Note: the PDK is modified. The flow below ran on IHP SG13G2 with a modified .lib file, in which the cells' delays, pin capacitances and power were randomly rescaled. The results are therefore not those of the original IHP SG13G2. The other PDK files (.lef, .gds, wire RC) are unchanged.

[config.mk]
export PLATFORM = ihp-sg13g2
export DESIGN_NAME = sram_preload_loader_flat
export DESIGN_NICKNAME = d
export VERILOG_FILES = /design/src/rtl/sram_loader_pkg.sv /design/src/rtl/sram_preload_loader_if.sv /design/src/rtl/sram_preload_loader_addr_gen.sv /design/src/rtl/sram_preload_loader.sv /design/src/flat_wrapper.sv
export SDC_FILE = /design/constraint.sdc
export NUM_CORES = 1
export LEC_CHECK = 0
export BUFFER_PORTS_ARGS = -buffer_cell sg13g2_buf_2
export CAP_MARGIN = 20
export CORE_UTILIZATION = 53
export CTS_CLUSTER_SIZE = 7
export DETAILED_ROUTE_END_ITERATION = 10
export LIB_FILES = /design/modified/sg13g2_stdcell_typ_1p20V_25C.lib
export PLACE_DENSITY = 0.82
export SLEW_MARGIN = 40
export SYNTH_ARGS = -nofsm -noshare
export SYNTH_HDL_FRONTEND = slang
export SYNTH_SLANG_ARGS = --single-unit
[constraint.sdc]
create_clock -name clk -period 2.3 [get_ports clk]
set_input_delay 0.115 -clock clk [delete_from_list [all_inputs] [get_ports clk]]
set_output_delay 0.115 -clock clk [all_outputs]
set_load 0.05 [all_outputs]
[src/rtl/sram_loader_pkg.sv]
// Shared types, header field positions and width helpers for the SRAM preload loader.
package sram_loader_pkg;

  typedef enum logic [3:0] {
    OP_LOAD = 4'd0,
    OP_END  = 4'd1
  } opcode_e;

  typedef enum logic [2:0] {
    ST_IDLE,
    ST_HDR0,
    ST_HDR1,
    ST_DATA,
    ST_DONE
  } state_e;

  localparam int OPC_HI  = 31;
  localparam int OPC_LO  = 28;
  localparam int REG_HI  = 27;
  localparam int REG_LO  = 24;
  localparam int MODE_B  = 23;
  localparam int BASE_HI = 22;
  localparam int BASE_LO = 19;

  function automatic int len_w(input int addr_w, input int num_banks);
    return addr_w + $clog2(num_banks) + 1;
  endfunction

  // Index width that never collapses to zero for single-entry ranges.
  function automatic int idx_w(input int n);
    return (n > 1) ? $clog2(n) : 1;
  endfunction

endpackage

[src/rtl/sram_preload_loader_if.sv]
// Load stream and SRAM write bus of the preload loader.
interface sram_preload_loader_if
  import sram_loader_pkg::*;
#(
  parameter int DATA_W      = 32,
  parameter int ADDR_W      = 10,
  parameter int NUM_BANKS   = 4,
  parameter int NUM_REGIONS = 8
);
  localparam int RW = idx_w(NUM_REGIONS);

  logic              in_valid;
  logic              in_ready;
  logic [DATA_W-1:0] in_data;
  logic [RW-1:0]     wr_region;
  logic [NUM_BANKS-1:0] wr_bank_en;
  logic [ADDR_W-1:0] wr_addr;
  logic [DATA_W-1:0] wr_data;

  modport slave (
    input  in_valid, in_data,
    output in_ready, wr_region, wr_bank_en, wr_addr, wr_data
  );

  modport master (
    output in_valid, in_data,
    input  in_ready, wr_region, wr_bank_en, wr_addr, wr_data
  );
endinterface

[src/rtl/sram_preload_loader_addr_gen.sv]
// Bank/address generator for beat k of a segment, contiguous or bank-interleaved.
module loader_addr_gen
  import sram_loader_pkg::*;
#(
  parameter int ADDR_W    = 10,
  parameter int NUM_BANKS = 4,
  parameter int LEN_W     = len_w(ADDR_W, NUM_BANKS),
  parameter int BW        = idx_w(NUM_BANKS)
) (
  input  logic              mode,
  input  logic [BW-1:0]     base,
  input  logic [ADDR_W-1:0] start_addr,
  input  logic [LEN_W-1:0]  k,
  output logic [BW-1:0]     bank,
  output logic [ADDR_W-1:0] addr,
  output logic              ovf
);
  localparam int SUM_W  = LEN_W + 1;
  localparam int FULL_W = LEN_W + 2;
  localparam int LOG_NB = $clog2(NUM_BANKS);

  logic [SUM_W-1:0]  sum;
  logic [SUM_W-1:0]  row;
  logic [FULL_W-1:0] full;

  // Interleaved beats walk banks first; the row advances each time the bank wraps.
  assign sum  = SUM_W'(base) + SUM_W'(k);
  assign row  = sum >> LOG_NB;
  assign full = FULL_W'(start_addr) + FULL_W'(mode ? row : SUM_W'(k));
  assign bank = mode ? BW'(sum & SUM_W'(NUM_BANKS - 1)) : base;
  assign addr = full[ADDR_W-1:0];
  assign ovf  = |full[FULL_W-1:ADDR_W];
endmodule

[src/rtl/sram_preload_loader.sv]
// Parses a header-framed load stream and scatters its payload into banked SRAM regions.
module sram_preload_loader
  import sram_loader_pkg::*;
#(
  parameter int DATA_W      = 32,
  parameter int ADDR_W      = 10,
  parameter int NUM_BANKS   = 4,
  parameter int NUM_REGIONS = 8
) (
  input  logic clk,
  input  logic reset,
  input  logic start,
  sram_preload_loader_if.slave bus,
  output logic busy,
  output logic load_done,
  output logic err,
  output logic core_go
);
  localparam int LEN_W = len_w(ADDR_W, NUM_BANKS);
  localparam int BW    = idx_w(NUM_BANKS);
  localparam int RW    = idx_w(NUM_REGIONS);

  state_e state, nxt;

  logic [RW-1:0]     region_q;
  logic              mode_q;
  logic [BW-1:0]     base_q;
  logic [ADDR_W-1:0] start_q;
  logic [LEN_W-1:0]  len_q, k_q;
  logic              seg_ovf;

  logic [NUM_BANKS-1:0] wr_bank_en_q;
  logic [RW-1:0]        wr_region_q;
  logic [ADDR_W-1:0]    wr_addr_q;
  logic [DATA_W-1:0]    wr_data_q;

  logic rdy, fire, hdr_lat, len_lat, beat, end_hit, hdr_err, sess_start;

  logic [3:0]        hdr_opc, hdr_region, hdr_base;
  logic [LEN_W-1:0]  len_in;
  logic              hdr_ok;
  logic [BW-1:0]     ag_bank;
  logic [ADDR_W-1:0] ag_addr;
  logic              ag_ovf;

  assign hdr_opc    = bus.in_data[OPC_HI:OPC_LO];
  assign hdr_region = bus.in_data[REG_HI:REG_LO];
  assign hdr_base   = bus.in_data[BASE_HI:BASE_LO];
  assign len_in     = bus.in_data[LEN_W-1:0];
  assign hdr_ok     = (int'(hdr_region) < NUM_REGIONS) && (int'(hdr_base) < NUM_BANKS);
  assign fire       = bus.in_valid && rdy;

  loader_addr_gen #(
    .ADDR_W(ADDR_W), .NUM_BANKS(NUM_BANKS), .LEN_W(LEN_W), .BW(BW)
  ) u_addr_gen (
    .mode(mode_q), .base(base_q), .start_addr(start_q), .k(k_q),
    .bank(ag_bank), .addr(ag_addr), .ovf(ag_ovf)
  );

  always_ff @(posedge clk) begin
    if (reset) state <= ST_IDLE;
    else       state <= nxt;
  end

  always_comb begin
    nxt        = state;
    rdy        = 1'b0;
    busy       = 1'b0;
    hdr_lat    = 1'b0;
    len_lat    = 1'b0;
    beat       = 1'b0;
    end_hit    = 1'b0;
    hdr_err    = 1'b0;
    sess_start = 1'b0;
    case (state)
      ST_IDLE, ST_DONE: begin
        if (start) begin
          sess_start = 1'b1;
          nxt        = ST_HDR0;
        end
      end
      ST_HDR0: begin
        rdy  = 1'b1;
        busy = 1'b1;
        if (fire) begin
          if (hdr_opc == OP_LOAD && hdr_ok) begin
            hdr_lat = 1'b1;
            nxt     = ST_HDR1;
          end else if (hdr_opc == OP_END) begin
            end_hit = 1'b1;
            nxt     = ST_DONE;
          end else begin
            hdr_err = 1'b1;
            nxt     = ST_DONE;
          end
        end
      end
      ST_HDR1: begin
        rdy  = 1'b1;
        busy = 1'b1;
        if (fire) begin
          len_lat = 1'b1;
          nxt     = (len_in == '0) ? ST_HDR0 : ST_DATA;
        end
      end
      ST_DATA: begin
        rdy  = 1'b1;
        busy = 1'b1;
        if (fire) begin
          beat = 1'b1;
          if (k_q == len_q - LEN_W'(1)) nxt = ST_HDR0;
        end
      end
      default: nxt = ST_IDLE;
    endcase
  end

  always_ff @(posedge clk) begin
    if (reset) begin
      region_q     <= '0;
      mode_q       <= 1'b0;
      base_q       <= '0;
      start_q      <= '0;
      len_q        <= '0;
      k_q          <= '0;
      seg_ovf      <= 1'b0;
      wr_bank_en_q <= '0;
      wr_region_q  <= '0;
      wr_addr_q    <= '0;
      wr_data_q    <= '0;
      load_done    <= 1'b0;
      err          <= 1'b0;
      core_go      <= 1'b0;
    end else begin
      core_go      <= 1'b0;
      wr_bank_en_q <= '0;
      if (sess_start) begin
        err       <= 1'b0;
        load_done <= 1'b0;
      end
      if (hdr_lat) begin
        region_q <= hdr_region[RW-1:0];
        mode_q   <= bus.in_data[MODE_B];
        base_q   <= hdr_base[BW-1:0];
        start_q  <= bus.in_data[ADDR_W-1:0];
      end
      if (len_lat) begin
        len_q   <= len_in;
        k_q     <= '0;
        seg_ovf <= 1'b0;
      end
      if (beat) begin
        k_q <= k_q + LEN_W'(1);
        // Once a segment runs off the end of the bank, the rest of it is dropped.
        if (ag_ovf || seg_ovf) begin
          seg_ovf <= 1'b1;
          err     <= 1'b1;
        end else begin
          wr_bank_en_q <= NUM_BANKS'(1) << ag_bank;
          wr_region_q  <= region_q;
          wr_addr_q    <= ag_addr;
          wr_data_q    <= bus.in_data;
        end
      end
      if (end_hit) begin
        load_done <= 1'b1;
        core_go   <= ~err;
      end
      if (hdr_err) begin
        load_done <= 1'b1;
        err       <= 1'b1;
      end
    end
  end

  assign bus.in_ready   = rdy;
  assign bus.wr_bank_en = wr_bank_en_q;
  assign bus.wr_region  = wr_region_q;
  assign bus.wr_addr    = wr_addr_q;
  assign bus.wr_data    = wr_data_q;
endmodule

[src/flat_wrapper.sv]
// flat-port wrapper written by rule: the top's interface ports become plain ports
module sram_preload_loader_flat import sram_loader_pkg::*;
#(
  parameter int DATA_W      = 32,
  parameter int ADDR_W      = 10,
  parameter int NUM_BANKS   = 4,
  parameter int NUM_REGIONS = 8
)
  (clk, reset, start, busy, load_done, err, core_go, bus_in_valid, bus_in_data, bus_in_ready, bus_wr_region, bus_wr_bank_en, bus_wr_addr, bus_wr_data);
  sram_preload_loader_if #(.DATA_W(DATA_W), .ADDR_W(ADDR_W), .NUM_BANKS(NUM_BANKS), .NUM_REGIONS(NUM_REGIONS)) bus_i ();
  input  logic clk;
  input  logic reset;
  input  logic start;
  output logic busy;
  output logic load_done;
  output logic err;
  output logic core_go;
  input wire logic [$bits(bus_i.in_valid)-1:0] bus_in_valid;
  input wire logic [$bits(bus_i.in_data)-1:0] bus_in_data;
  output wire logic [$bits(bus_i.in_ready)-1:0] bus_in_ready;
  output wire logic [$bits(bus_i.wr_region)-1:0] bus_wr_region;
  output wire logic [$bits(bus_i.wr_bank_en)-1:0] bus_wr_bank_en;
  output wire logic [$bits(bus_i.wr_addr)-1:0] bus_wr_addr;
  output wire logic [$bits(bus_i.wr_data)-1:0] bus_wr_data;
  assign bus_i.in_valid = bus_in_valid;
  assign bus_i.in_data = bus_in_data;
  assign bus_in_ready = bus_i.in_ready;
  assign bus_wr_region = bus_i.wr_region;
  assign bus_wr_bank_en = bus_i.wr_bank_en;
  assign bus_wr_addr = bus_i.wr_addr;
  assign bus_wr_data = bus_i.wr_data;
  sram_preload_loader #(.DATA_W(DATA_W), .ADDR_W(ADDR_W), .NUM_BANKS(NUM_BANKS), .NUM_REGIONS(NUM_REGIONS)) u_core (.clk(clk), .reset(reset), .start(start), .bus(bus_i), .busy(busy), .load_done(load_done), .err(err), .core_go(core_go));
endmodule
[ihp-sg13g2_excerpts/config.mk]
# Excerpt of ihp-sg13g2/config.mk
# A value set with ?= is a default, which the design's own settings replace.
export DONT_USE_CELLS += \
sg13g2_lgcp_1 \
sg13g2_sighold \
sg13g2_slgcp_1 \
sg13g2_dfrbp_2
export IO_PLACER_V ?= Metal2
export IO_PLACER_H ?= Metal3
export CORE_MARGIN ?= 17.5
export PLACE_DENSITY ?= 0.65
export MIN_ROUTING_LAYER    ?= Metal2
export MAX_ROUTING_LAYER    ?= Metal5
[ihp-sg13g2_excerpts/tech.lef]
# Excerpt of ihp-sg13g2/lef/sg13g2_tech.lef
LAYER Metal2
  TYPE ROUTING ;
  DIRECTION VERTICAL ;
  PITCH 0.48 ;
  WIDTH 0.20 ;
END Metal2
LAYER Metal3
  TYPE ROUTING ;
  DIRECTION HORIZONTAL ;
  PITCH 0.42 ;
  WIDTH 0.20 ;
END Metal3
LAYER Metal4
  TYPE ROUTING ;
  DIRECTION VERTICAL ;
  PITCH 0.48 ;
  WIDTH 0.20 ;
END Metal4
LAYER Metal5
  TYPE ROUTING ;
  DIRECTION HORIZONTAL ;
  PITCH 0.42 ;
  WIDTH 0.20 ;
END Metal5
# Excerpt of ihp-sg13g2/lef/sg13g2_stdcell.lef
SITE CoreSite
  CLASS CORE ;
  SIZE 0.48 BY 3.78 ;
END CoreSite
[ihp-sg13g2_excerpts/setRC.tcl]
# Excerpt of ihp-sg13g2/setRC.tcl
# kohm/um and pF/um, for estimates until the routed wires are extracted.
set_layer_rc -layer Metal2 -resistance 2.53519E-03 -capacitance 1.69121E-04
set_layer_rc -layer Metal3 -resistance 1.54329E-03 -capacitance 1.82832E-04
set_layer_rc -layer Metal4 -resistance 6.31424E-04 -capacitance 1.66454E-04
set_layer_rc -layer Metal5 -resistance 6.84051E-04 -capacitance 8.57431E-05
set_wire_rc -signal -resistance 2.07259E-03 -capacitance 1.73072E-04
set_wire_rc -clock -resistance 2.48603E-03 -capacitance 1.44812E-04
[ihp-sg13g2_excerpts/modified/cells.lib]
/* modified .lib: these are not the original PDK's values */
/* An excerpt, not the whole library; the values are the modified ones that the flow read. Cells:
   for some kinds of gate, the type with the most instances after synthesis of run 1. It also covers
   part of the worst setup path after synthesis of run 1. Some of that path's arcs have their delay
   table, with only the index points near the path's slews and loads. Where several tables fit an
   arc's edges, the slowest sets its delay; tables that set no delay on this path are left out.
   Further tables are examples, with their first few index points only. Other cells, attributes and
   tables are omitted. */
/* /design/modified/sg13g2_stdcell_typ_1p20V_25C.lib (modified) */
library (sg13g2_stdcell_typ_1p20V_25C) {
  delay_model : table_lookup;
  capacitive_load_unit (1,pf);
  leakage_power_unit : "1pW";
  time_unit : "1ns";
  voltage_unit : "1V";
  nom_voltage : 1.2;
  power_lut_template (POWER_7x7ds1) {
    variable_1 : input_transition_time;
    variable_2 : total_output_net_capacitance;
  }
  lu_table_template (TIMING_DELAY_7x7ds1) {
    variable_1 : input_net_transition;
    variable_2 : total_output_net_capacitance;
  }
  power_lut_template (passive_POWER_7x1ds1) {
    variable_1 : input_transition_time;
  }
  cell (sg13g2_a21oi_1) {
    area : 9.072;
    cell_leakage_power : 84.713;
    pin (Y) {
      direction : "output";
      function : "!((A1*A2)+B1)";
      max_capacitance : 0.3;
    }
    pin (A1) {
      direction : "input";
      capacitance : 0.00373726;
    }
    pin (A2) {
      direction : "input";
      capacitance : 0.00378137;
    }
    pin (B1) {
      direction : "input";
      capacitance : 0.00356908;
    }
  }
  cell (sg13g2_a22oi_1) {
    area : 10.8486;
    pin (Y) {
      direction : "output";
      function : "!((A1*A2)+(B1*B2))";
      max_capacitance : 0.3;
      timing () {
        related_pin : "A2";
        timing_sense : negative_unate;
        timing_type : combinational;
        when : "(A1 * B1)";
        cell_fall (TIMING_DELAY_7x7ds1) {
          index_1 ("0.0186, 0.0966");
          index_2 ("0.001, 0.0234");
          values ( \
            "0.0638646, 0.189225", \
            "0.103714, 0.238503" \
          );
        }
      }
    }
    pin (A1) {
      direction : "input";
      capacitance : 0.00384848;
    }
    pin (A2) {
      direction : "input";
      capacitance : 0.00383866;
    }
    pin (B1) {
      direction : "input";
      capacitance : 0.00376696;
    }
    pin (B2) {
      direction : "input";
      capacitance : 0.00373908;
    }
  }
  cell (sg13g2_and2_1) {
    area : 9.072;
    cell_leakage_power : 105.96;
    pin (X) {
      direction : "output";
      function : "(A*B)";
      max_capacitance : 0.3;
      timing () {
        related_pin : "A";
        timing_sense : positive_unate;
        timing_type : combinational;
        cell_rise (TIMING_DELAY_7x7ds1) {
          index_1 ("0.0186, 0.0966, 0.174");
          index_2 ("0.001, 0.0234, 0.039");
          values ( \
            "0.0954684, 0.194518, 0.25745", \
            "0.141822, 0.242273, 0.305096", \
            "0.17224, 0.273881, 0.337029" \
          );
        }
      }
    }
    pin (A) {
      direction : "input";
      capacitance : 0.00381384;
    }
    pin (B) {
      direction : "input";
      capacitance : 0.00380418;
    }
  }
  cell (sg13g2_buf_1) {
    area : 7.2576;
    cell_leakage_power : 90.4599;
    pin (X) {
      direction : "output";
      function : "A";
      max_capacitance : 0.3;
    }
    pin (A) {
      direction : "input";
      capacitance : 0.00262553;
    }
  }
  cell (sg13g2_buf_4) {
    area : 14.5152;
    pin (X) {
      direction : "output";
      function : "A";
      max_capacitance : 1.2;
      timing () {
        related_pin : "A";
        timing_sense : positive_unate;
        timing_type : combinational;
        cell_fall (TIMING_DELAY_7x7ds1) {
          index_1 ("0.0186, 0.0966, 0.174");
          index_2 ("0.001, 0.0936");
          values ( \
            "0.0505801, 0.102583", \
            "0.0808745, 0.133695", \
            "0.100865, 0.155375" \
          );
        }
      }
    }
    pin (A) {
      direction : "input";
      capacitance : 0.00429449;
    }
  }
  cell (sg13g2_dfrbpq_1) {
    area : 48.9888;
    cell_leakage_power : 239.943;
    pin (Q) {
      direction : "output";
      function : "IQ";
      max_capacitance : 0.3;
      timing () {
        related_pin : "CLK";
        timing_sense : non_unate;
        timing_type : rising_edge;
        cell_rise (TIMING_DELAY_7x7ds1) {
          index_1 ("0.0186, 0.0966");
          index_2 ("0.001, 0.0234");
          values ( \
            "0.128176, 0.181676", \
            "0.158984, 0.212956" \
          );
        }
      }
    }
    pin (CLK) {
      direction : "input";
      capacitance : 0.00324053;
      internal_power () {
        rise_power (passive_POWER_7x1ds1) {
          index_1 ("0.0186, 0.0966");
          values ( \
            "0.0142504, 0.013752" \
          );
        }
      }
    }
    pin (D) {
      direction : "input";
      capacitance : 0.00166096;
    }
    pin (RESET_B) {
      direction : "input";
      capacitance : 0.00595139;
    }
    ff (IQ,IQN) {
      clear : "RESET_B'";
      clocked_on : "CLK";
      next_state : "D";
    }
  }
  cell (sg13g2_inv_1) {
    area : 5.4432;
    cell_leakage_power : 45.3623;
    pin (Y) {
      direction : "output";
      function : "!(A)";
      max_capacitance : 0.3;
      timing () {
        related_pin : "A";
        timing_sense : negative_unate;
        timing_type : combinational;
        cell_rise (TIMING_DELAY_7x7ds1) {
          index_1 ("0.0186, 0.0966, 0.174");
          index_2 ("0.001, 0.0234");
          values ( \
            "0.0271454, 0.112064", \
            "0.0525801, 0.16814", \
            "0.0652863, 0.21256" \
          );
        }
      }
    }
    pin (A) {
      direction : "input";
      capacitance : 0.00346961;
    }
  }
  cell (sg13g2_mux2_1) {
    area : 18.144;
    cell_leakage_power : 133.023;
    pin (X) {
      direction : "output";
      function : "(!S*A0)+(S*A1)";
      max_capacitance : 0.3;
      timing () {
        related_pin : "S";
        timing_sense : negative_unate;
        timing_type : combinational;
        when : "(A0 * !A1)";
        cell_rise (TIMING_DELAY_7x7ds1) {
          index_1 ("0.0186, 0.0966");
          index_2 ("0.001, 0.0234");
          values ( \
            "0.156009, 0.249485", \
            "0.200965, 0.294582" \
          );
        }
      }
      internal_power () {
        related_pin : "S";
        rise_power (POWER_7x7ds1) {
          index_1 ("0.0186, 0.0966, 0.174");
          index_2 ("0.001, 0.0234");
          values ( \
            "0.0159751, 0.016645", \
            "0.0158144, 0.0164502", \
            "0.0157594, 0.0162707" \
          );
        }
      }
    }
    pin (A0) {
      direction : "input";
      capacitance : 0.00400399;
    }
    pin (A1) {
      direction : "input";
      capacitance : 0.00415384;
    }
    pin (S) {
      direction : "input";
      capacitance : 0.00727245;
    }
  }
  cell (sg13g2_nand2_1) {
    area : 7.2576;
    cell_leakage_power : 59.3093;
    pin (Y) {
      direction : "output";
      function : "!(A*B)";
      max_capacitance : 0.3;
      internal_power () {
        related_pin : "B";
        rise_power (POWER_7x7ds1) {
          index_1 ("0.0186, 0.0966, 0.174");
          index_2 ("0.001, 0.0234");
          values ( \
            "0.00245523, 0.00264093", \
            "0.00226322, 0.00246959", \
            "0.00240965, 0.00239197" \
          );
        }
      }
    }
    pin (A) {
      direction : "input";
      capacitance : 0.0043289;
    }
    pin (B) {
      direction : "input";
      capacitance : 0.00446718;
    }
  }
  cell (sg13g2_nand2_2) {
    area : 10.8864;
    pin (Y) {
      direction : "output";
      function : "!(A*B)";
      max_capacitance : 0.6;
      timing () {
        related_pin : "A";
        timing_sense : negative_unate;
        timing_type : combinational;
        cell_fall (TIMING_DELAY_7x7ds1) {
          index_1 ("0.0186, 0.0966, 0.174, 0.3294");
          index_2 ("0.001, 0.0468");
          values ( \
            "0.0377522, 0.174742", \
            "0.0661833, 0.231044", \
            "0.0822248, 0.279946", \
            "0.103816, 0.356887" \
          );
        }
      }
    }
    pin (A) {
      direction : "input";
      capacitance : 0.00838743;
    }
    pin (B) {
      direction : "input";
      capacitance : 0.0085697;
    }
  }
  cell (sg13g2_nor2_1) {
    area : 7.2576;
    cell_leakage_power : 70.485;
    pin (Y) {
      direction : "output";
      function : "!(A+B)";
      max_capacitance : 0.3;
    }
    pin (A) {
      direction : "input";
      capacitance : 0.00367922;
    }
    pin (B) {
      direction : "input";
      capacitance : 0.00353206;
    }
  }
  cell (sg13g2_nor2b_1) {
    area : 9.072;
    pin (Y) {
      direction : "output";
      function : "!(A+!B_N)";
      max_capacitance : 0.3;
      timing () {
        related_pin : "B_N";
        timing_sense : positive_unate;
        timing_type : combinational;
        cell_rise (TIMING_DELAY_7x7ds1) {
          index_1 ("0.0186, 0.0966");
          index_2 ("0.001, 0.0234, 0.039");
          values ( \
            "0.061107, 0.172719, 0.249045", \
            "0.0896146, 0.201437, 0.277998" \
          );
        }
      }
    }
    pin (A) {
      direction : "input";
      capacitance : 0.00353741;
    }
    pin (B_N) {
      direction : "input";
      capacitance : 0.00274178;
    }
  }
  cell (sg13g2_o21ai_1) {
    area : 9.072;
    cell_leakage_power : 102.578;
    pin (Y) {
      direction : "output";
      function : "!((A1+A2)*B1)";
      max_capacitance : 0.3;
      timing () {
        related_pin : "B1";
        timing_sense : negative_unate;
        timing_type : combinational;
        when : "(!A1 * A2)";
        cell_rise (TIMING_DELAY_7x7ds1) {
          index_1 ("0.0966, 0.174");
          index_2 ("0.001, 0.0234");
          values ( \
            "0.0674892, 0.198796", \
            "0.0843916, 0.247658" \
          );
        }
      }
    }
    pin (A1) {
      direction : "input";
      capacitance : 0.00387728;
    }
    pin (A2) {
      direction : "input";
      capacitance : 0.00384169;
    }
    pin (B1) {
      direction : "input";
      capacitance : 0.00369107;
    }
  }
  cell (sg13g2_or3_1) {
    area : 12.7008;
    cell_leakage_power : 106.073;
    pin (X) {
      direction : "output";
      function : "(A+B+C)";
      max_capacitance : 0.3;
      timing () {
        related_pin : "B";
        timing_sense : positive_unate;
        timing_type : combinational;
        cell_fall (TIMING_DELAY_7x7ds1) {
          index_1 ("0.0186, 0.0966");
          index_2 ("0.001, 0.0234");
          values ( \
            "0.134512, 0.213249", \
            "0.164086, 0.243103" \
          );
        }
      }
    }
    pin (A) {
      direction : "input";
      capacitance : 0.00293148;
    }
    pin (B) {
      direction : "input";
      capacitance : 0.00285622;
    }
    pin (C) {
      direction : "input";
      capacitance : 0.00271548;
    }
  }
  cell (sg13g2_tiehi) {
    area : 7.2576;
    cell_leakage_power : 38.9043;
    pin (L_HI) {
      direction : "output";
      function : "1";
    }
  }
  cell (sg13g2_xnor2_1) {
    area : 14.5152;
    cell_leakage_power : 120.756;
    pin (Y) {
      direction : "output";
      function : "!(A^B)";
      max_capacitance : 0.3;
      timing () {
        related_pin : "A";
        timing_sense : non_unate;
        timing_type : combinational;
        cell_rise (TIMING_DELAY_7x7ds1) {
          index_1 ("0.0186, 0.0966");
          index_2 ("0.001, 0.0234");
          values ( \
            "0.0478686, 0.164045", \
            "0.0721053, 0.192353" \
          );
        }
      }
    }
    pin (A) {
      direction : "input";
      capacitance : 0.0075332;
    }
    pin (B) {
      direction : "input";
      capacitance : 0.00681834;
    }
  }
}
The following results are with the modified .lib, not the original.
# Cells and area after synthesis of run 1, for the excerpt's cell types
# synth_cell_usage
lib_cell	n	total_area_um2
dfrbpq_1	98	4800.9
nand2_1	97	704.0
a21oi_1	71	644.1
nor2_1	58	420.9
nor2b_1	52	471.7
mux2_1	45	816.5
buf_1	43	312.1
inv_1	25	136.1
o21ai_1	24	217.7
xnor2_1	23	333.8
a22oi_1	23	249.5
and2_1	12	108.9
or3_1	7	88.9
buf_4	3	43.5
nand2_2	2	21.8
tiehi	1	7.3
other types (16)	123	1386.2
all cells	707	10764.0

# Worst setup path after synthesis of run 1, arc by arc
# No wires, ideal clock.
# synth_path_start
kind	register to register
launch_clk_at_ns	0.0000
# synth_arcs
lib_cell	arc	edges	input_slew_ns	load_pF	cell_delay_ns	t_out_ns
dfrbpq_1	CLK to Q	rise to rise	0.0000	0.0189	0.1636	0.1636
a22oi_1	A2 to Y	rise to fall	0.0705	0.0136	0.1641	0.3277
buf_4	A to X	fall to fall	0.1392	0.0317	0.1097	0.4374
or3_1	B to X	fall to fall	0.0346	0.0109	0.1753	0.6127
a221oi_1	B1 to Y	fall to rise	0.0632	0.0144	0.3061	0.9188
a22oi_1	B1 to Y	rise to fall	0.3266	0.0036	0.1570	1.0758
o21ai_1	B1 to Y	fall to rise	0.1190	0.0206	0.1954	1.2712
nand2_2	A to Y	rise to fall	0.3223	0.0149	0.1790	1.4502
a221oi_1	B2 to Y	fall to rise	0.1400	0.0031	0.2207	1.6709
buf_2	A to X	rise to rise	0.1534	0.0392	0.1390	1.8099
nand2_2	A to Y	rise to fall	0.0740	0.0071	0.0788	1.8887
buf_4	A to X	fall to fall	0.0748	0.0741	0.1139	2.0026
buf_8	A to X	fall to fall	0.0570	0.0721	0.0863	2.0890
mux2_1	S to X	fall to rise	0.0349	0.0028	0.1728	2.2618
nor2b_1	B_N to Y	rise to rise	0.0523	0.0016	0.0767	2.3385
# synth_capture
arrival_ns	2.3385
t_required_ns	2.1996
path_slack_ns	-0.1388

The following results are with the modified .lib, not the original.
==> results.json, run 1 <==
{
  "outcome": "finished with violations",
  "violations": "max-fanout violations, negative setup slack",
  "ff2ff_path_depth": 30,
  "r2r_end": "u_core.bus.wr_addr[3]",
  "maxSlewHeadroom": 0.814,
  "power_frac_clock": 0.369,
  "cts_tree": "done",
  "total_power_w": 0.00493,
  "synth_cells": 707,
  "die_area_um2": 31500,
  "p_leak_nw": 298,
  "dr_total_vias": 5955,
  "grt_pass1_wl_mm": 37.1,
  "power_frac_comb": 0.024,
  "rsz0062_at_grt": "yes",
  "crit_end": "u_core.bus.wr_addr[3]",
  "synthToLayoutAreaGrowth_pct": 32.4,
  "setup_ws_ps": -167,
  "clock-sinks": 98,
  "cp-end-kind": "flip-flop",
  "dp_hpwl_mm": 17.9,
  "grt_pass1_vias": 5749,
  "crit_type": "reg2reg",
  "r2r_start": "u_core.base_q[0]",
  "num_rows": 37,
  "stdcell_count": 1055,
  "setup_violations": 46,
  "ys.flop_type": "dfrbpq_1",
  "drv_fanout": 1,
  "placed_cells": 970,
  "firstDrtPassIters": 5,
  "drt_iter0_markers": 477,
  "tightestPinTransition_ps": 466,
  "clock_skew_ps": 26.7,
  "crit_slowest_cell": "or3_1",
  "timing.hold.worst.class": "in2reg",
  "ys_ff_latch": 98,
  "cts-root-buf": "buf_8",
  "slew_viol_final": 0,
  "pre_cts_slack_ps": -84.8,
  "tapcell.inserted": 0,
  "syn_area_um2": 10800,
  "fill_cells": 918,
  "clk_pin_slew_ps": 30,
  "drc_errors": 0,
  "antenna_cells": 0,
  "cts-buffers-inserted": 17,
  "fin_crit_sh": 1.07,
  "core_um2": 19900,
  "swShare": 0.140,
  "antenna_found_initial": 0,
  "initial_core_util": 0.542,
  "synth_top_area_share": 0.446,
  "avgViaCountPerCell": 5.64,
  "ir_drop_mv": 7.37,
  "routed.top_layer": "Metal5",
  "route.metal3.wl_mm": 10.0,
  "synthTopCellsByArea": "dfrbpq_1 45%, mux2_1 7.6%, nand2_1 6.5%, a21oi_1 6.0%, nor2b_1 4.4%",
  "hold_viol_final": 0,
  "final_util": 0.717,
  "gr-total-overflow": 0,
  "grt_max_degree": 17,
  "seq_area_frac_synth": 0.446,
  "p_per_area_nw_per_um2": 346,
  "gp_congestion": 0.548,
  "pin_count": 90,
  "arrival_ps": 2620,
  "wire_per_inst_um": 22.9,
  "nNetsFinal": 1079,
  "r2r_setup_slack_ps": -170,
  "fmax_ghz": 0.405,
  "cp-start-kind": "flip-flop",
  "grt_usage": 0.101,
  "die_w_um": 178,
  "crit_start": "u_core.base_q[0]",
  "clk_latency_ps": 260,
  "p_seq_frac": 0.606,
  "yosysWarnings": 1,
  "wl_metal2_mm": 12.9,
  "crit_path_frequent_cell": "buf_1",
  "syn-mean-instance-area_um2": 15.2,
  "maxCapViolCount": 0,
  "critPathRequiredTime_ps": 2460,
  "routed_wl_mm": 24.2,
  "synth_cell_types": 32,
  "p_int_w": 0.00424,
  "crit_fanout": 7,
  "period_needed_ps": 2470,
  "die_h_um": 178,
  "htree_levels": 4,
  "portBuffers": 89,
  "synth_top_area_cell": "dfrbpq_1",
  "drive_above_1_share": 0.153,
  "hold_slack_ps": 60.7,
  "ctsLongestPathBuffers": 2,
  "power_switching_w": 0.000691,
  "max_stage_delay_ps": 180,
  "final_antenna_net_count": 0,
  "wl_metal4_mm": 1.30
}
==> critical path: cells and delay by family (launching register included) <==
kind | cells | cell delay [ps]
flops | 1 | 150
buf+inv | 22 | 1370
compound gates | 2 | 270
simple gates | 5 | 480
xor+xnor | 1 | 90
==> layout make-up <==
| cell class | count | area (um^2) | area share |
|---|---|---|---|
| flip-flops and latches | 98 | 4810 | 0.337 |
| repair buffers | 273 | 2370 | 0.166 |
| clock inverters | 14 | 76.2 | 0.00534 |
| multi-input cells | 530 | 5400 | 0.379 |
| inverters | 25 | 138 | 0.00967 |
| tie cells | 98 | 711 | 0.0499 |
| clock buffers | 17 | 749 | 0.0526 |
==> power groups by stage <==
stage	logic [W]	clock network, W	registers, W
after floorplan	0.0000603	0	0.00301
after CTS	0.000114	0.00184	0.00299
final	0.000120	0.00182	0.00299
after global placement	0.000112	0	0.00301
after detailed placement	0.000113	0	0.00301
after global routing	0.000132	0.00191	0.00299
==> registers in the layout, indices dropped and copies added (netlist names) <==
name                   flops
u_core.len_q              13
u_core.base_q              2
u_core.bus.wr_addr        10
u_core.bus.wr_data        32
u_core.core_go             1
u_core.start_q            10
u_core.k_q                13
u_core.region_q            3
u_core.bus.wr_region       3
u_core.load_done           1
u_core.err                 1
u_core.bus.wr_bank_en      4
u_core.seg_ovf             1
u_core.state               3
u_core.mode_q              1
==> placed cells by master, fill, tap and decap left out, types with 3 or more instances in the layout <==
master      n
a21o_1     11
a21oi_1    67
a21oi_2     5
a221oi_1    9
a22oi_1    23
and2_1     12
buf_1     151
buf_16     17
buf_2     107
buf_4       7
buf_8       7
dfrbpq_1   94
dfrbpq_2    4
inv_1      38
mux2_1     45
nand2_1    95
nand2_2     4
nand2b_1   11
nand3_1    19
nand3b_1    4
nand4_1     7
nor2_1     57
nor2b_1    46
nor2b_2     6
nor3_1     23
nor4_1     14
o21ai_1    24
or2_1       5
or3_1       7
or4_1       3
tiehi      98
xnor2_1    23
xor2_1      6
==> cells in the mapped netlist, types with 5 or more instances <==
library cell and n:
nor4_1 14, and2_1 12, nor2b_1 52, or3_1 7, dfrbpq_1 98, a21o_1 11, a21oi_1 71, nand3_1 19
nand2b_1 12, xnor2_1 23, nor3_1 23, mux2_1 45, or2_1 5, o21ai_1 24, nand4_1 7, a221oi_1 9
a22oi_1 23, nor2_1 58, xor2_1 6, buf_1 43, inv_1 25, nand2_1 97
==> repair_timing <==
| item | 4_1_cts | 5_1_grt |
|---|---|---|
| pin swaps | 5 | 17 |
| gates cloned | 0 | 0 |
| gates resized for setup | 15 | 19 |
| setup endpoints to repair | 37 | 52 |
| hold endpoints to repair | 0 | 3 |
| setup buffers | 26 | 31 |
| hold buffers | 0 | 1 |
==> worst min path at each step <==
stage	start	end	slack [ps]	cells past startpoint
2_1_floorplan	bus_in_data[28]	u_core.core_go	220	2
3_3_place_gp	u_core.err	u_core.core_go	250	1
3_5_place_dp	u_core.err	u_core.core_go	240	1
4_1_cts	reset	u_core.bus.wr_addr[0]	10	2
5_1_grt	bus_in_data[24]	u_core.region_q[0]	30	3
6_report	bus_in_data[24]	u_core.region_q[0]	60	3
==> logic make-up after synthesis <==
kind of cell,after synthesis,share of synthesized area
AND/OR/NAND/NOR,317,0.252
AO/OA/AOI/OAI,139,0.130
flip-flops,98,0.446
buffers and inverters,78,0.0570
multiplexers,45,0.0759
XOR/XNOR,29,0.0391
other,1,0.000674
==> stage by stage <==
step | setup TNS, ps | instance area (um^2)
after global placement | 0 | 12900
after global routing | -12600 | 14300
final | -3660 | 14300
after CTS | -29.9 | 13900
after detailed placement | -959 | 12900
after floorplan | -4580 | 11500
==> layer usage <==
metal / track usage / vias up
Metal1: - / 3079
Metal2: 0.264 / 2657
Metal3: 0.152 / 217
Metal4: 0.000431 / 2
Metal5: 0 / -
No activity file was read; power rests on OpenSTA's default activity.
==> run 2, diff against run 1 <==
--- a/config.mk
+++ b/config.mk
@@ -12,6 +12,7 @@
 export DETAILED_ROUTE_END_ITERATION = 10
 export LIB_FILES = /design/modified/sg13g2_stdcell_typ_1p20V_25C.lib
 export PLACE_DENSITY = 0.82
+export RECOVER_POWER = 50
 export SLEW_MARGIN = 40
 export SYNTH_ARGS = -nofsm -noshare
 export SYNTH_HDL_FRONTEND = slang
The following results are with the modified .lib, not the original.
==> results.json, run 2 (synthesized netlist as in run 1, its figures left out) <==
{
  "outcome": "finished with violations",
  "violations": "max-fanout violations, negative setup slack",
  "slew_viol_final": 0,
  "crit_fanout": 7,
  "ir_drop_mv": 7.41,
  "die_h_um": 178,
  "cp-end-kind": "flip-flop",
  "p_int_w": 0.00424,
  "crit_family": "buffers and inverters",
  "avgViaCountPerCell": 5.63,
  "arrival_ps": 2620,
  "gp_congestion": 0.548,
  "max_stage_delay_ps": 180,
  "fin_crit_sh": 1.07,
  "tapcell.inserted": 0,
  "total_power_w": 0.00494,
  "num_rows": 37,
  "p_seq_frac": 0.606,
  "crit_buf_inv": 22,
  "layout_common_cells": "201 x buf_1, 98 x tiehi, 95 x nand2_1, 94 x dfrbpq_1, 67 x a21oi_1",
  "drc_errors": 0,
  "drt_iter0_markers": 465,
  "clock_skew_ps": 27.7,
  "tightestPinTransition_ps": 468,
  "clk_pin_slew_ps": 30,
  "swShare": 0.141,
  "crit_type": "reg2reg",
  "final_common_cell": "buf_1",
  "final_antenna_net_count": 0,
  "final_util": 0.713,
  "stdcell_count": 1055,
  "antenna_found_initial": 0,
  "grt_max_degree": 17,
  "period_needed_ps": 2460,
  "cts_tree": "done",
  "routed_wl_mm": 24.2,
  "antenna_cells": 0,
  "fill_cells": 944,
  "power_frac_clock": 0.370,
  "clock-sinks": 98,
  "p_leak_nw": 296,
  "largest_reg_flops": 32,
  "drv_fanout": 1,
  "die_area_um2": 31500,
  "core_um2": 19900,
  "crit_slowest_cell": "or3_1",
  "grt_use_metal2": 0.264,
  "cts-buffers-inserted": 17,
  "gr-usage-metal3": 0.152,
  "dp_hpwl_mm": 17.9,
  "hold_viol_final": 0,
  "power_frac_comb": 0.024,
  "timing.hold.worst.class": "in2reg",
  "setup_ws_ps": -163,
  "firstDrtPassIters": 4,
  "portBuffers": 89,
  "grt_use_metal4": 0.000431,
  "p_per_area_nw_per_um2": 348,
  "top_usage_layer": "Metal2",
  "htree_levels": 4,
  "initial_core_util": 0.542,
  "fmax_ghz": 0.406,
  "grt_pass1_wl_mm": 37.1,
  "dr_total_vias": 5935,
  "wire_per_inst_um": 22.9,
  "clk_latency_ps": 260,
  "synthToLayoutAreaGrowth_pct": 31.6,
  "cp-start-kind": "flip-flop",
  "drive_above_1_share": 0.105,
  "placed_cells": 970,
  "rsz0062_at_grt": "yes",
  "die_w_um": 178,
  "grt_usage": 0.101,
  "grt_pass1_vias": 5749,
  "cts-root-buf": "buf_8",
  "pin_count": 90,
  "gr-total-overflow": 0,
  "setup_violations": 46,
  "power_switching_w": 0.000694,
  "ctsLongestPathBuffers": 2,
  "critPathRequiredTime_ps": 2460,
  "nNetsFinal": 1079,
  "maxCapViolCount": 0,
  "crit_path_frequent_cell": "buf_1",
  "maxSlewHeadroom": 0.813
}
run 2: cell types whose count changed in the layout (fill, tap and decap cells not counted):
cell and delta:
buf_1 +50, buf_2 -50
run 2: worst reg2reg max path, delay by kind of cell, from the launching register on:
| family | cells | stage delay, ps |
|---|---|---|
| xor gates and xnor gates | 1 | 80 |
| buffers and inverters | 22 | 1370 |
| and+or+nand+nor | 5 | 480 |
| AOI/OAI and AO/OA | 2 | 270 |
| DFF | 1 | 150 |
run 2: worst paths after layout:
path / start / slack [ps] / endpoint / cells past startpoint
setup / recovery: u_core.base_q[0] / -160 / u_core.bus.wr_addr[3] / 30
hold / removal: bus_in_data[24] / 60 / u_core.region_q[0] / 3
setup reg to reg: u_core.base_q[0] / -160 / u_core.bus.wr_addr[3] / 30
hold reg to reg: u_core.err / 250 / u_core.core_go / 1
run 2: power by group through the flow:
stage | clock [W] | sequential, W | combinational (W)
2_1_floorplan | 0 | 0.00301 | 0.0000603
3_3_place_gp | 0 | 0.00301 | 0.000112
3_5_place_dp | 0 | 0.00301 | 0.000113
4_1_cts | 0.00184 | 0.00299 | 0.000114
5_1_grt | 0.00191 | 0.00299 | 0.000132
6_report | 0.00182 | 0.00299 | 0.000121
run 2: through the flow:
step           worst slack (ps)  cell area, um^2  hold WS (ps)  setup TNS (ps)
6_report                   -163            14200          60.1           -3580
4_1_cts                   -12.7            13900          12.1           -29.9
3_3_place_gp               5.59            12900           250               0
2_1_floorplan              -133            11500           225           -4580
5_1_grt                    -322            14200          28.2          -12600
3_5_place_dp              -84.8            12900           242            -959
run 2: layout make-up:
cell class              instances  area (um^2)  area share
tie cells                      98          711      0.0502
inverters                      25          138     0.00973
clock inverters                14         76.2     0.00538
repair buffers                273         2280       0.161
clock buffers                  17          749      0.0529
flip-flops and latches         98         4810       0.339
multi-input cells             530         5400       0.381
run 2: timing repair:
action	in CTS	in global routing
gates resized for setup	15	19
setup endpoints to repair	37	52
hold endpoints to repair	0	3
setup buffers	26	31
hold buffers	0	1
pin swaps	5	17
run 2: metal layers:
layer,wire (um),part of all wire
Metal2,13000,0.54
Metal3,10100,0.42
Metal4,1120,0.046
Metal5,6,0.00025
